File: config.mk
export PLATFORM = ihp-sg13g2
export DESIGN_NAME = cpu_datapath_flat
export DESIGN_NICKNAME = d
export VERILOG_FILES = /design/src/rtl/cpu_datapath_if.sv /design/src/rtl/cpu_datapath.sv /design/src/flat_wrapper.sv
export SDC_FILE = /design/constraint.sdc
export NUM_CORES = 1
export LEC_CHECK = 0
export BUFFER_PORTS_ARGS = -buffer_cell sg13g2_buf_1
export CORE_MARGIN = 25
export CORE_UTILIZATION = 50
export DETAILED_ROUTE_END_ITERATION = 7
export PLACE_DENSITY_LB_ADDON = 0.08
export SLEW_MARGIN = 40
export SYNTH_ARGS = -nofsm -noshare
export SYNTH_HDL_FRONTEND = slang
export SYNTH_SLANG_ARGS = --single-unit
File: constraint.sdc
create_clock -name clk -period 3.6 [get_ports clk]
set_input_delay 0.72 -clock clk [delete_from_list [all_inputs] [get_ports clk]]
set_output_delay 0.72 -clock clk [all_outputs]
set_load 0.1 [all_outputs]
File: src/rtl/cpu_datapath_if.sv
// Control-word, program-load and observation signals between the decoder side and cpu_datapath.
interface cpu_datapath_if;
  logic       hlt, mi, ri, ro, io, ii, ai, ao, sumo, sub, bi, oi, ce, co, j;
  logic       prog_mode, prog_we;
  logic [3:0] prog_addr;
  logic [7:0] prog_data;
  logic [7:0] insn, out_val, bus;
  logic       out_valid, bus_err, halted, cf, zf;

  modport master (
    output hlt, mi, ri, ro, io, ii, ai, ao, sumo, sub, bi, oi, ce, co, j,
    output prog_mode, prog_we, prog_addr, prog_data,
    input  insn, out_val, bus, out_valid, bus_err, halted, cf, zf
  );

  modport slave (
    input  hlt, mi, ri, ro, io, ii, ai, ao, sumo, sub, bi, oi, ce, co, j,
    input  prog_mode, prog_we, prog_addr, prog_data,
    output insn, out_val, bus, out_valid, bus_err, halted, cf, zf
  );
endinterface

File: src/rtl/cpu_datapath.sv
// 8-bit CPU register/bus datapath with a 16x8 RAM and program-load port.
// Optional carry/zero flags and conditional jumps are enabled by defining CPU_FLAGS_EN.
module cpu_datapath (
  input  logic          clk,
  input  logic          rst,
  cpu_datapath_if.slave dp
);
  logic [7:0] ram [16];
  logic [3:0] pc, mar;
  logic [7:0] ir, a_reg, b_reg, out_reg, bus_val, alu_sum;
  logic       out_pulse, halt_reg, cf_reg, zf_reg, take_jump, run;
  logic [2:0] driver_count;

  // Fixed-priority bus mux; lower-priority drivers are masked on a conflict.
  always_comb begin
    bus_val = 8'h00;
    if (dp.ro)        bus_val = ram[mar];
    else if (dp.io)   bus_val = {4'h0, ir[3:0]};
    else if (dp.ao)   bus_val = a_reg;
    else if (dp.sumo) bus_val = alu_sum;
    else if (dp.co)   bus_val = {4'h0, pc};
  end

  assign driver_count = {2'b00, dp.ro} + {2'b00, dp.io} + {2'b00, dp.ao}
                      + {2'b00, dp.sumo} + {2'b00, dp.co};
  assign run = !dp.prog_mode && !dp.hlt;

`ifdef CPU_FLAGS_EN
  logic alu_carry;
  assign {alu_carry, alu_sum} = {1'b0, a_reg} + {1'b0, dp.sub ? ~b_reg : b_reg} + {8'h00, dp.sub};

  // Opcodes 7 and 8 are the conditional jumps (carry / zero); all others jump unconditionally.
  always_comb begin
    take_jump = dp.j;
    if (ir[7:4] == 4'h7)      take_jump = dp.j && cf_reg;
    else if (ir[7:4] == 4'h8) take_jump = dp.j && zf_reg;
  end

  always_ff @(posedge clk) begin
    if (rst) begin
      cf_reg <= 1'b0;
      zf_reg <= 1'b0;
    end else if (run && dp.ai && dp.sumo) begin
      cf_reg <= alu_carry;
      zf_reg <= (alu_sum == 8'h00);
    end
  end
`else
  assign alu_sum   = a_reg + (dp.sub ? ~b_reg : b_reg) + {7'h00, dp.sub};
  assign take_jump = dp.j;
  assign cf_reg    = 1'b0;
  assign zf_reg    = 1'b0;
`endif

  // All loads sample the pre-edge bus; a halt freezes every register except halted itself.
  always_ff @(posedge clk) begin
    if (rst) begin
      pc        <= 4'h0;
      mar       <= 4'h0;
      ir        <= 8'h00;
      a_reg     <= 8'h00;
      b_reg     <= 8'h00;
      out_reg   <= 8'h00;
      out_pulse <= 1'b0;
      halt_reg  <= 1'b0;
    end else begin
      out_pulse <= 1'b0;
      if (!dp.prog_mode) begin
        halt_reg <= dp.hlt;
        if (!dp.hlt) begin
          if (dp.mi) mar   <= bus_val[3:0];
          if (dp.ii) ir    <= bus_val;
          if (dp.ai) a_reg <= bus_val;
          if (dp.bi) b_reg <= bus_val;
          if (take_jump)  pc <= bus_val[3:0];
          else if (dp.ce) pc <= pc + 4'd1;
          if (dp.oi) begin
            out_reg   <= bus_val;
            out_pulse <= 1'b1;
          end
        end
      end
    end
  end

  // RAM has no reset so a loaded program survives it; reset still blocks any write that edge.
  always_ff @(posedge clk) begin
    if (!rst) begin
      if (dp.prog_mode) begin
        if (dp.prog_we) ram[dp.prog_addr] <= dp.prog_data;
      end else if (!dp.hlt && dp.ri) begin
        ram[mar] <= bus_val;
      end
    end
  end

  assign dp.insn      = ir;
  assign dp.out_val   = out_reg;
  assign dp.out_valid = out_pulse;
  assign dp.bus       = bus_val;
  assign dp.bus_err   = (driver_count > 3'd1);
  assign dp.halted    = halt_reg;
  assign dp.cf        = cf_reg;
  assign dp.zf        = zf_reg;
endmodule

File: src/flat_wrapper.sv
// flat-port wrapper written by rule: the top's interface ports become plain ports
module cpu_datapath_flat 
  (clk, rst, dp_hlt, dp_mi, dp_ri, dp_ro, dp_io, dp_ii, dp_ai, dp_ao, dp_sumo, dp_sub, dp_bi, dp_oi, dp_ce, dp_co, dp_j, dp_prog_mode, dp_prog_we, dp_prog_addr, dp_prog_data, dp_insn, dp_out_val, dp_bus, dp_out_valid, dp_bus_err, dp_halted, dp_cf, dp_zf);
  cpu_datapath_if dp_i ();
  input  logic clk;
  input  logic rst;
  input wire logic [$bits(dp_i.hlt)-1:0] dp_hlt;
  input wire logic [$bits(dp_i.mi)-1:0] dp_mi;
  input wire logic [$bits(dp_i.ri)-1:0] dp_ri;
  input wire logic [$bits(dp_i.ro)-1:0] dp_ro;
  input wire logic [$bits(dp_i.io)-1:0] dp_io;
  input wire logic [$bits(dp_i.ii)-1:0] dp_ii;
  input wire logic [$bits(dp_i.ai)-1:0] dp_ai;
  input wire logic [$bits(dp_i.ao)-1:0] dp_ao;
  input wire logic [$bits(dp_i.sumo)-1:0] dp_sumo;
  input wire logic [$bits(dp_i.sub)-1:0] dp_sub;
  input wire logic [$bits(dp_i.bi)-1:0] dp_bi;
  input wire logic [$bits(dp_i.oi)-1:0] dp_oi;
  input wire logic [$bits(dp_i.ce)-1:0] dp_ce;
  input wire logic [$bits(dp_i.co)-1:0] dp_co;
  input wire logic [$bits(dp_i.j)-1:0] dp_j;
  input wire logic [$bits(dp_i.prog_mode)-1:0] dp_prog_mode;
  input wire logic [$bits(dp_i.prog_we)-1:0] dp_prog_we;
  input wire logic [$bits(dp_i.prog_addr)-1:0] dp_prog_addr;
  input wire logic [$bits(dp_i.prog_data)-1:0] dp_prog_data;
  output wire logic [$bits(dp_i.insn)-1:0] dp_insn;
  output wire logic [$bits(dp_i.out_val)-1:0] dp_out_val;
  output wire logic [$bits(dp_i.bus)-1:0] dp_bus;
  output wire logic [$bits(dp_i.out_valid)-1:0] dp_out_valid;
  output wire logic [$bits(dp_i.bus_err)-1:0] dp_bus_err;
  output wire logic [$bits(dp_i.halted)-1:0] dp_halted;
  output wire logic [$bits(dp_i.cf)-1:0] dp_cf;
  output wire logic [$bits(dp_i.zf)-1:0] dp_zf;
  assign dp_i.hlt = dp_hlt;
  assign dp_i.mi = dp_mi;
  assign dp_i.ri = dp_ri;
  assign dp_i.ro = dp_ro;
  assign dp_i.io = dp_io;
  assign dp_i.ii = dp_ii;
  assign dp_i.ai = dp_ai;
  assign dp_i.ao = dp_ao;
  assign dp_i.sumo = dp_sumo;
  assign dp_i.sub = dp_sub;
  assign dp_i.bi = dp_bi;
  assign dp_i.oi = dp_oi;
  assign dp_i.ce = dp_ce;
  assign dp_i.co = dp_co;
  assign dp_i.j = dp_j;
  assign dp_i.prog_mode = dp_prog_mode;
  assign dp_i.prog_we = dp_prog_we;
  assign dp_i.prog_addr = dp_prog_addr;
  assign dp_i.prog_data = dp_prog_data;
  assign dp_insn = dp_i.insn;
  assign dp_out_val = dp_i.out_val;
  assign dp_bus = dp_i.bus;
  assign dp_out_valid = dp_i.out_valid;
  assign dp_bus_err = dp_i.bus_err;
  assign dp_halted = dp_i.halted;
  assign dp_cf = dp_i.cf;
  assign dp_zf = dp_i.zf;
  cpu_datapath u_core (.clk(clk), .rst(rst), .dp(dp_i));
endmodule
==> results.md, run 1 <==
- Synthesized area: 17,700 um2
- RSZ-0062 raised after global routing: false
- Setup crit start: dp_sub
- Worst Path Arrival: 2.40 ns
- CP Launch Type: input pin
- Crit path required time: 2.88 ns
- Clock sink count: 174
- First-pass GRT wire length: 56.1 mm
- Vias post-DR: about 7,500
- Status: finished, violations left
- Number of port buffers: 57
- Core footprint: 34,800 um2
- Final GP Congestion: 0.515
- Die Ht: 238 um
- # Post-CTS Setup Buffers: 0
- Reg-to-Reg End: u_core.ram[4][3]$_DFFE_PP_
- Setup crit end: dp_bus[7]
- Biggest register: u_core.ram
- Worst vdd ir: 16.4 mV
- Layout cell share with drive strength beyond 1: 5.43%
- Fmax achieved: 321 MHz
- Max reg flops: 128
- Initial antenna violation count: 0
- R2R Setup Slk: 0.98 ns
- Seq/Total Area, Yosys: about half
- DRT iter0 DRCs: 322
- Final worst path period share: 86.5%
- Hold-fix buffers, CTS: 0
- Slew at the pin closest to its max-slew limit: 0.455 ns
- DRT Pass-1 Iters: 4
- CP Class: input pin to primary output
- Vias per inst: 6.00
- YS warnings: 1
- H-tree Lvls: 5
- GRT Util Overall: under 10%
- Commonest non-fill, non-tap cells in the layout: dfrbpq_1, tiehi, o21ai_1
- Fin Hold WS: between 0.2 and 0.3 ns
- Wire length per cell: about 29 um
- DRT antenna net count: 0
- Max Buffers Root-to-Sink: 3
- Syn Inst Count: around 1,000
- Routed Wire Length: between 30 and 40 mm
- Post-layout minimum cycle time: 3.12 ns
- DRC viols: 0
- Area grow syn2layout: 15.4%
- Setup Total Neg Slack: 0 ns
- Ys flop type: dfrbpq_1
- Std cell rows: 49
- # diodes: 0
- CTS tree: done
- Cell Area, Placed: 18,900 um2
- Die Width: roughly 240 um
- Num ports: 60
- Clock Skew: 0.00808 ns
- Vias in the first global route: 8,073
- Synth Area per Inst: 18.1 um2
- CTS resizes: 0
- CTS clk-pin slew, worst paths: roughly 0.03 ns
- Post-detail-place hpwl: 27.9 mm
- Final instance area: 20,500 um2
- Post-synth cell types: 37
- Leakage: 994 nW
- #FFs+latches synth: 174
- Worst-Skew Late Latency: 0.38 ns
- Max-slew violations: 0
- Final Core Density: between 50 and 60%
- Largest net degree at the start of global routing: 17
- TritonCTS Buffers: 49
- Nets: 1,271
- Slew Limit Headroom: between 80% and 90%
- Failing checks: fanout limit
- Pwr Density: 285 nW/um2
- Global route overflow: 0
- Hold crit path type: flop to flop
- Max-fanout violation count: 1
- Final hold violation count: 0
- Die area: 56,800 um2
- CP endpoint kind: primary output
- Starting Density: 51.0%
- Worst Reg-to-Reg Cells: 11
- Number of max-cap violations: 0
- Final setup fails: 0
- CP Max Fanout: 8
- Clk root buf: buf_8
- N_taps: 0
synthesized netlist by cell type, drive strengths merged, types with 6 or more instances:
master	count	area, um2
a21oi	69	626
a221oi	9	131
a22oi	11	119
and2	15	136
and3	6	76.2
buf	113	1190
dfrbpq	174	8520
inv	24	132
mux2	76	1390
mux4	38	1450
nand2	100	726
nand2b	30	272
nand3	19	172
nor2	52	381
nor2b	14	127
nor3	14	149
o21ai	162	1470
or2	18	163
xnor2	11	160
xor2	8	116
final cells by class:
class	count	area [um2]
multi-input cells	669	7880
clock inverters	14	76.2
tie cells	176	1280
clock buffers	49	1500
repair buffers	146	1090
inverters	24	132
fillers	1862	14300
flip-flops and latches	174	8520
cells by family (layout without fill, tap and decap cells):
family / Yosys count / in the layout / share of synthesized area (%)
simple gates: 283 / 283 / 13.5
mux: 114 / 114 / 16.0
other cells: 2 / 176 / 0.0818
xor+xnor: 19 / 19 / 1.55
flops: 174 / 174 / 48.0
buf+inv: 137 / 233 / 7.48
compound gates: 253 / 253 / 13.4
report_power, final:
part / internal (mW) / switching (mW) / total (mW)
Combinational: 0.308 / 0.418 / 0.727
Clock: 1.33 / 0.650 / 1.98
Sequential: 3.02 / 0.115 / 3.13
metal layers:
metal / wire length (um) / track usage [%]
Metal5: 6 / 0
Metal4: 937 / 0.226
Metal3: 17500 / 14.9
Metal2: 17800 / 19.2
critical path, cell delays in order:
cell	delay, ns
buf_1	0.08
buf_1	0.18
buf_1	0.18
buf_1	0.21
xnor2_1	0.13
inv_1	0.05
a21oi_1	0.17
nor2b_1	0.07
a21oi_1	0.09
a21oi_1	0.09
inv_1	0.06
buf_1	0.35
metrics by stage:
stage | total power, mW | setup WS [ns] | std cells
global placement | 3.87 | 0.521 | 1189
CTS | 5.86 | 0.472 | 1252
global route | 6.04 | 0.304 | 1252
finish | 5.84 | 0.485 | 1252
floorplan | 3.69 | 0.773 | 1156
detailed placement | 3.88 | 0.486 | 1189
worst min path at each step:
stage / cells past startpoint / slack [ns] / end / startpoint
6_report: 2 / 0.30 / u_core.dp.out_val[1]$_SDFFE_PP0P_ / u_core.dp.out_val[1]$_SDFFE_PP0P_
2_1_floorplan: 2 / 0.30 / flop / u_core.mar[0]$_SDFFE_PP0P_
3_3_place_gp: 2 / 0.29 / u_core.dp.out_val[2]$_SDFFE_PP0P_ / u_core.dp.out_val[2]$_SDFFE_PP0P_
4_1_cts: 2 / 0.30 / u_core.dp.out_val[2]$_SDFFE_PP0P_ / u_core.dp.out_val[2]$_SDFFE_PP0P_
5_1_grt: 2 / 0.32 / u_core.dp.out_val[1]$_SDFFE_PP0P_ / u_core.dp.out_val[1]$_SDFFE_PP0P_
3_5_place_dp: 2 / 0.29 / u_core.dp.out_val[2]$_SDFFE_PP0P_ / u_core.dp.out_val[2]$_SDFFE_PP0P_
(Power assumes the default switching activity.)
==> run 2, diff against run 1 <==
==> constraint.sdc (replaced) <==
create_clock -name clk -period 3.6 [get_ports clk]
set_input_delay 0.36 -clock clk [delete_from_list [all_inputs] [get_ports clk]]
set_output_delay 0.36 -clock clk [all_outputs]
set_load 0.1 [all_outputs]
==> results.md, run 2 (synthesis results as in run 1) <==
- Wire length per cell: between 20 and 30 um
- Switching pwr: about 1.2 mW
- Final setup fails: 0
- H-tree Lvls: 5
- CTS clk-pin slew, worst paths: approximately 0.030 ns
- Slew Limit Headroom: 78.5%
- Cell Area, Placed: 18,800 um2
- Comb pwr share: 12.2%
- Hold path start: dp_hlt
- Metal3 wire length: 18.3 mm
- First-pass GRT wire length: approximately 55 mm
- Num ports: 60
- CTS tree: done
- Leakage: approximately 1000 nW
- Die Width: 238 um
- Core footprint: 34,800 um2
- Reg area: 8520 um2
- Die Ht: approximately 240 um
- Final worst path period share: between 80% and 90%
- Number of port buffers: 57
- Max-fanout violation count: 1
- Final GP Congestion: about 0.5
- Slew at the pin closest to its max-slew limit: 0.540 ns
- Hold-fix buffers, CTS: 0
- Multi-input combinational cell area: about 7900 um2
- Max-slew violations: 0
- DRC viols: 0
- Biggest register: u_core.ram
- Area grow syn2layout: 15.0%
- CP endpoint kind: primary output
- Metal2 Wirelength: between 15 and 20 mm
- Final instance area: 20,400 um2
- Vias per inst: about 6.0
- DRT Pass-1 Iters: 4
- DRT iter0 DRCs: 391
- Metal4 routed WL: 687 um
- Setup Total Neg Slack: 0 ns
- Max Buffers Root-to-Sink: 3
- Post-detail-place hpwl: 28.2 mm
- Sequential power share: approximately 54%
- Global route overflow: 0
- GRT Util Overall: 8.43%
- Vias in the first global route: 7,743
- CP Class: flop to primary output
- Failing checks: fanout limit
- Largest net degree at the start of global routing: 17
- Max reg flops: about 130
- Fmax achieved: between 300 and 400 MHz
- Clk root buf: buf_8
- Starting Density: 51.0%
- Commonest non-fill, non-tap cells in the layout: dfrbpq_1, tiehi, o21ai_1
- Worst-Skew Late Latency: 0.38 ns
- FILL cells: around 1,900
- Number of max-cap violations: 0
- CP Launch Type: flop
- RSZ-0062 raised after global routing: false
- N_taps: 0
- Final worst setup slack: about 0.65 ns
- DRT antenna net count: 0
- Worst vdd ir: 3.67 mV
- CP Max Fanout: 7
- Clock Power Share: 34.1%
- Routed Wire Length: 36.4 mm
- Worst Path Arrival: 2.59 ns
- Vias post-DR: 7,433
- Internal power: roughly 4.6 mW
- Switching Fraction: between 20% and 30%
- Post-layout minimum cycle time: 2.95 ns
- Pwr Density: 286 nW/um2
- Crit path required time: 3.24 ns
- Final hold violation count: 0
- Status: finished, violations left
- Layout cell share with drive strength beyond 1: 4.99%
- CTS resizes: 0
- Initial antenna violation count: 0
- TritonCTS Buffers: 49
- Std cell rows: ~50
- Nets: 1,262
- Die area: 56,800 um2
- # Post-CTS Setup Buffers: 0
- Hold crit path type: input pin to flop
- # diodes: 0
- Dpl ws: 0.820 ns
- Clock sink count: about 170
- Clock Skew: around 0.0082 ns
run 2: cell types whose count changed in the layout (fill, tap and decap cells not counted), sizes merged:
cell,before,now
buf,195,186
run 2: power groups by stage:
stage	clock network (mW)	registers, mW	logic, mW
after detailed placement	0	3.15	0.706
final	1.99	3.13	0.710
after floorplan	0	3.13	0.552
after CTS	2.00	3.13	0.709
after global routing	2.08	3.15	0.778
after global placement	0	3.15	0.700
run 2: worst max-delay path, cell delays in order, from the launching register on:
cell and delay [ns]:
dfrbpq_1 0.38, buf_1 0.37, mux4_1 0.35, mux4_1 0.23
a21oi_1 0.11, or2_1 0.10, a21oi_1 0.03, a21oi_1 0.27
inv_1 0.07, buf_1 0.30
run 2: worst paths after layout:
| path | slack (ns) | depth (start not counted) | to |
|---|---|---|---|
| worst max-delay path | 0.65 | 9 | dp_bus[7] |
| worst min-delay path | 0.19 | 3 | u_core.dp.halted$_SDFFE_PP0N_ |
| worst max register to register | 0.92 | 11 | u_core.ram[4][7]$_DFFE_PP_ |
| worst min register to register | 0.30 | 2 | u_core.dp.halted$_SDFFE_PP0N_ |
run 2: area by class of cell:
class,instances,area share [%]
flip-flops and latches,174,41.8
multi-input cells,669,38.6
clock buffers,49,7.38
tie cells,176,6.26
repair buffers,137,4.92
inverters,24,0.649
clock inverters,14,0.374
run 2: metal layers:
metal / GRT usage [%] / up-vias / part of all wire (%)
Metal3: 15.4 / 121 / 50
Metal2: 18.6 / 3392 / 48
Metal4: 0 / 0 / 1.9
Metal5: 0 / - / 0
Metal1: - / 3920 / -
run 2: stage by stage:
step | total power [mW] | instances | util [%] | hold WS, ns
finish | 5.83 | 1243 | 58.7 | 0.190
global route | 6.01 | 1243 | 58.7 | 0.178
CTS | 5.84 | 1243 | 58.7 | 0.174
detailed placement | 3.86 | 1180 | 54.1 | 0.291
global placement | 3.85 | 1180 | 54.1 | 0.286
floorplan | 3.69 | 1156 | - | 0.296
==> run 3, diff against run 2 <==
--- a/config.mk
+++ b/config.mk
@@ -5,6 +5,7 @@
 export SDC_FILE = /design/constraint.sdc
 export NUM_CORES = 1
 export LEC_CHECK = 0
+export ABC_AREA = 1
 export BUFFER_PORTS_ARGS = -buffer_cell sg13g2_buf_1
 export CORE_MARGIN = 25
 export CORE_UTILIZATION = 50
==> constraint.sdc (replaced) <==
create_clock -name clk -period 2.55 [get_ports clk]
set_input_delay 0.255 -clock clk [delete_from_list [all_inputs] [get_ports clk]]
set_output_delay 0.255 -clock clk [all_outputs]
set_load 0.1 [all_outputs]
==> results.md, run 3 <==
- Final Non-Filler Cells: 1,390
- Worst Path Arrival: 2.10 ns
- DRT antenna net count: 0
- Final setup fails: 0
- Switching pwr: 1.74 mW
- GRT Util Overall: 8.00%
- DRT iter0 DRCs: 355
- WHS Endpoint: u_core.dp.out_valid$_SDFF_PP0_
- CP Class: flop to primary output
- Nets: 1,409
- Worst-path cell chain: inv_1, nor2_1, a21oi_2, a21oi_2, o21ai_1, nand2_2, nand2_2, nand2_2, nand2_2, nand2_2, nand2_2, nand2_2, nand3_1, nand3_1, nand2_2, nand2_2, and2_1, inv_1, buf_4
- Std cell rows: 47
- Max Buffers Root-to-Sink: 3
- Number of max-cap violations: 0
- Final hold violation count: 0
- Starting Density: roughly half
- Synth Area per Inst: 15.3 um2
- Final GP Congestion: 0.529
- #FFs+latches synth: 174
- Cell Area, Placed: 18,100 um2
- Leakage: 888 nW
- # diodes: 0
- CTS clk-pin slew, worst paths: ~0.030 ns
- Clock Power Share: about a third
- # Post-CTS Setup Buffers: 0
- Syn Inst Count: between 1,000 and 1,500
- Slowest cell on the critical path: dfrbpq_1
- CTS tree: done
- Reg-to-Reg End: u_core.ram[10][1]$_DFFE_PP_
- Die area: between 50,000 and 60,000 um2
- Final instance area: a little under 20,000 um2
- Die Width: 232 um
- Vias post-DR: 7,714
- Num ports: 60
- DRC viols: 0
- Worst vdd ir: roughly 12 mV
- Worst-Skew Late Latency: 0.38 ns
- Metal4 routed WL: 626 um
- Slew Limit Headroom: ~83%
- Switching Fraction: about 20%
- CP Max Fanout: 5
- Seq/Total Area, Yosys: 51.4%
- Vias per inst: 5.55
- Clock Skew: between 0.006 and 0.007 ns
- DRT Pass-1 Iters: 5
- Hold path start: dp_oi
- Metal3 wire length: 15.5 mm
- Internal power: between 6 and 7 mW
- Initial antenna violation count: 0
- Setup Total Neg Slack: 0 ns
- Worst stage delay on the critical path: 0.18 ns
- Worst Hold Depth: 3
- Metal2 Wirelength: 16.1 mm
- Post-detail-place hpwl: 24.8 mm
- Fmax achieved: 425 MHz
- CP endpoint kind: primary output
- TritonCTS Buffers: 49
- FILL cells: 1,706
- H-tree Lvls: 5
- Number of port buffers: 57
- Layout cell share with drive strength beyond 1: 9.42%
- Sequential power share: 54.8%
- Crit path required time: 2.30 ns
- Routed Wire Length: 32.2 mm
- CP Launch Type: flop
- Biggest register: u_core.ram
- Final worst path period share: 92.2%
- Multi-input combinational cell area: between 6000 and 7000 um2
- Commonest non-fill, non-tap cells in the layout: dfrbpq_1, tiehi, a21oi_1
- Failing checks: fanout limit
- Max-fanout violation count: 1
- Largest net degree at the start of global routing: 17
- N_taps: 0
- Top post-synthesis cells by area: dfrbpq_1, a21oi_1, o21ai_1
- Vias in the first global route: 7,818
- Die Ht: 232 um
- CP bufs+invs: 3
- Post-layout minimum cycle time: ~2.4 ns
- Reg area: about 8500 um2
- Core footprint: 32,200 um2
- YS warnings: 1
- RSZ-0062 raised after global routing: false
- First-pass GRT wire length: ~50 mm
- Max-slew violations: 0
- Status: finished, violations left
- Area grow syn2layout: 19.0%
- Crit-path leading delay family: simple AND/OR/NAND/NOR gates
- Wire length per cell: 23.1 um
- Cell taking the most area after synthesis: dfrbpq_1
- Hold-fix buffers, CTS: 0
- Slew at the pin closest to its max-slew limit: around 0.44 ns
- Worst Reg-to-Reg Cells: 14
- R2R Setup Slk: 0.36 ns
- Most frequent cells after synthesis: dfrbpq_1, a21oi_1, nor2_1
- Clk root buf: buf_8
- Count leader, synth: dfrbpq_1
- Inst Count DP: 1,325
- Global route overflow: 0
- Crit-path most repeated cell: nand2_2
- Comb pwr share: 12.8%
- Max reg flops: 128
- CTS resizes: 0
- Yosys top cell area share: 51.4%
- Dpl ws: 0.259 ns
- Pwr Density: 434 nW/um2
- Hold crit path type: input pin to flop
- Post-synth cell types: 29
- Final worst setup slack: 0.198 ns
- Clock sink count: roughly 170
- Ys flop type: dfrbpq_1
- Synthesized area: 16,600 um2
[run 3: changes by cell type in the layout (fill, tap and decap cells not counted), moves of 18 or more]
cell	change
nand2b_1	+42
nand2_1	-33
nand2_2	+25
mux2_1	-70
nor2_1	+65
inv_1	+42
nand3_1	+90
inv_2	+20
a21oi_1	+102
mux4_1	-38
or2_1	-18
o21ai_1	-48
[run 3: logic make-up after synthesis]
family / synth area share, %
other: 0.0875
AND/OR/NAND/NOR: 20.7
XOR/XNOR: 1.31
AO/OA/AOI/OAI: 17.8
flip-flops: 51.4
buffers and inverters: 8.67
[run 3: tightest hold or removal path: cells and delay by family]
kind / cells / cell delay [ns]
buffers and inverters: 1 / 0.05
and+or+nand+nor: 2 / 0.08
[run 3: how the worst max path moves through the flow]
stage | start | to | cells after the start | slack [ns]
2_1_floorplan | dp_sub | u_core.ram[0][4]$_DFFE_PP_ | 18 | 0.40
3_3_place_gp | dp_sub | u_core.ram[9][4]$_DFFE_PP_ | 17 | 0.32
3_5_place_dp | dp_sub | u_core.ram[9][4]$_DFFE_PP_ | 18 | 0.26
4_1_cts | flop | dp_bus[1] | 12 | 0.05
5_1_grt | u_core.b_reg[0]$_SDFFE_PP0P_ | dp_bus[7] | 19 | 0.02
6_report | u_core.b_reg[0]$_SDFFE_PP0P_ | dp_bus[7] | 19 | 0.20
[run 3: final cells by class]
type	count	share of cell area, %
inverters	87	2.62
multi-input cells	736	33.5
clock inverters	14	0.386
repair buffers	154	6.20
tie cells	176	6.48
clock buffers	49	7.63
flip-flops and latches	174	43.2
[run 3: metrics by stage]
stage	utilization, %	total power, mW	hold slack, ns
floorplan	-	5.54	0.269
global placement	56.2	5.77	0.279
detailed placement	56.2	5.80	0.282
CTS	61.2	8.59	0.0258
global route	61.2	8.90	0.0313
finish	61.2	8.56	0.0462
[run 3: power groups by stage]
stage	logic (mW)	clock network, mW	registers, mW
after floorplan	0.831	0	4.70
after global placement	1.06	0	4.71
after detailed placement	1.08	0	4.72
after CTS	1.09	2.81	4.69
after global routing	1.23	2.94	4.73
final	1.09	2.78	4.69
[run 3: metal layers]
layer / up-vias / part of all wire [%] / GRT usage, %
Metal5: - / 0 / 0
Metal4: 0 / 1.9 / 0.184
Metal3: 116 / 48 / 14.0
Metal2: 3449 / 50 / 18.3
Metal1: 4149 / - / -
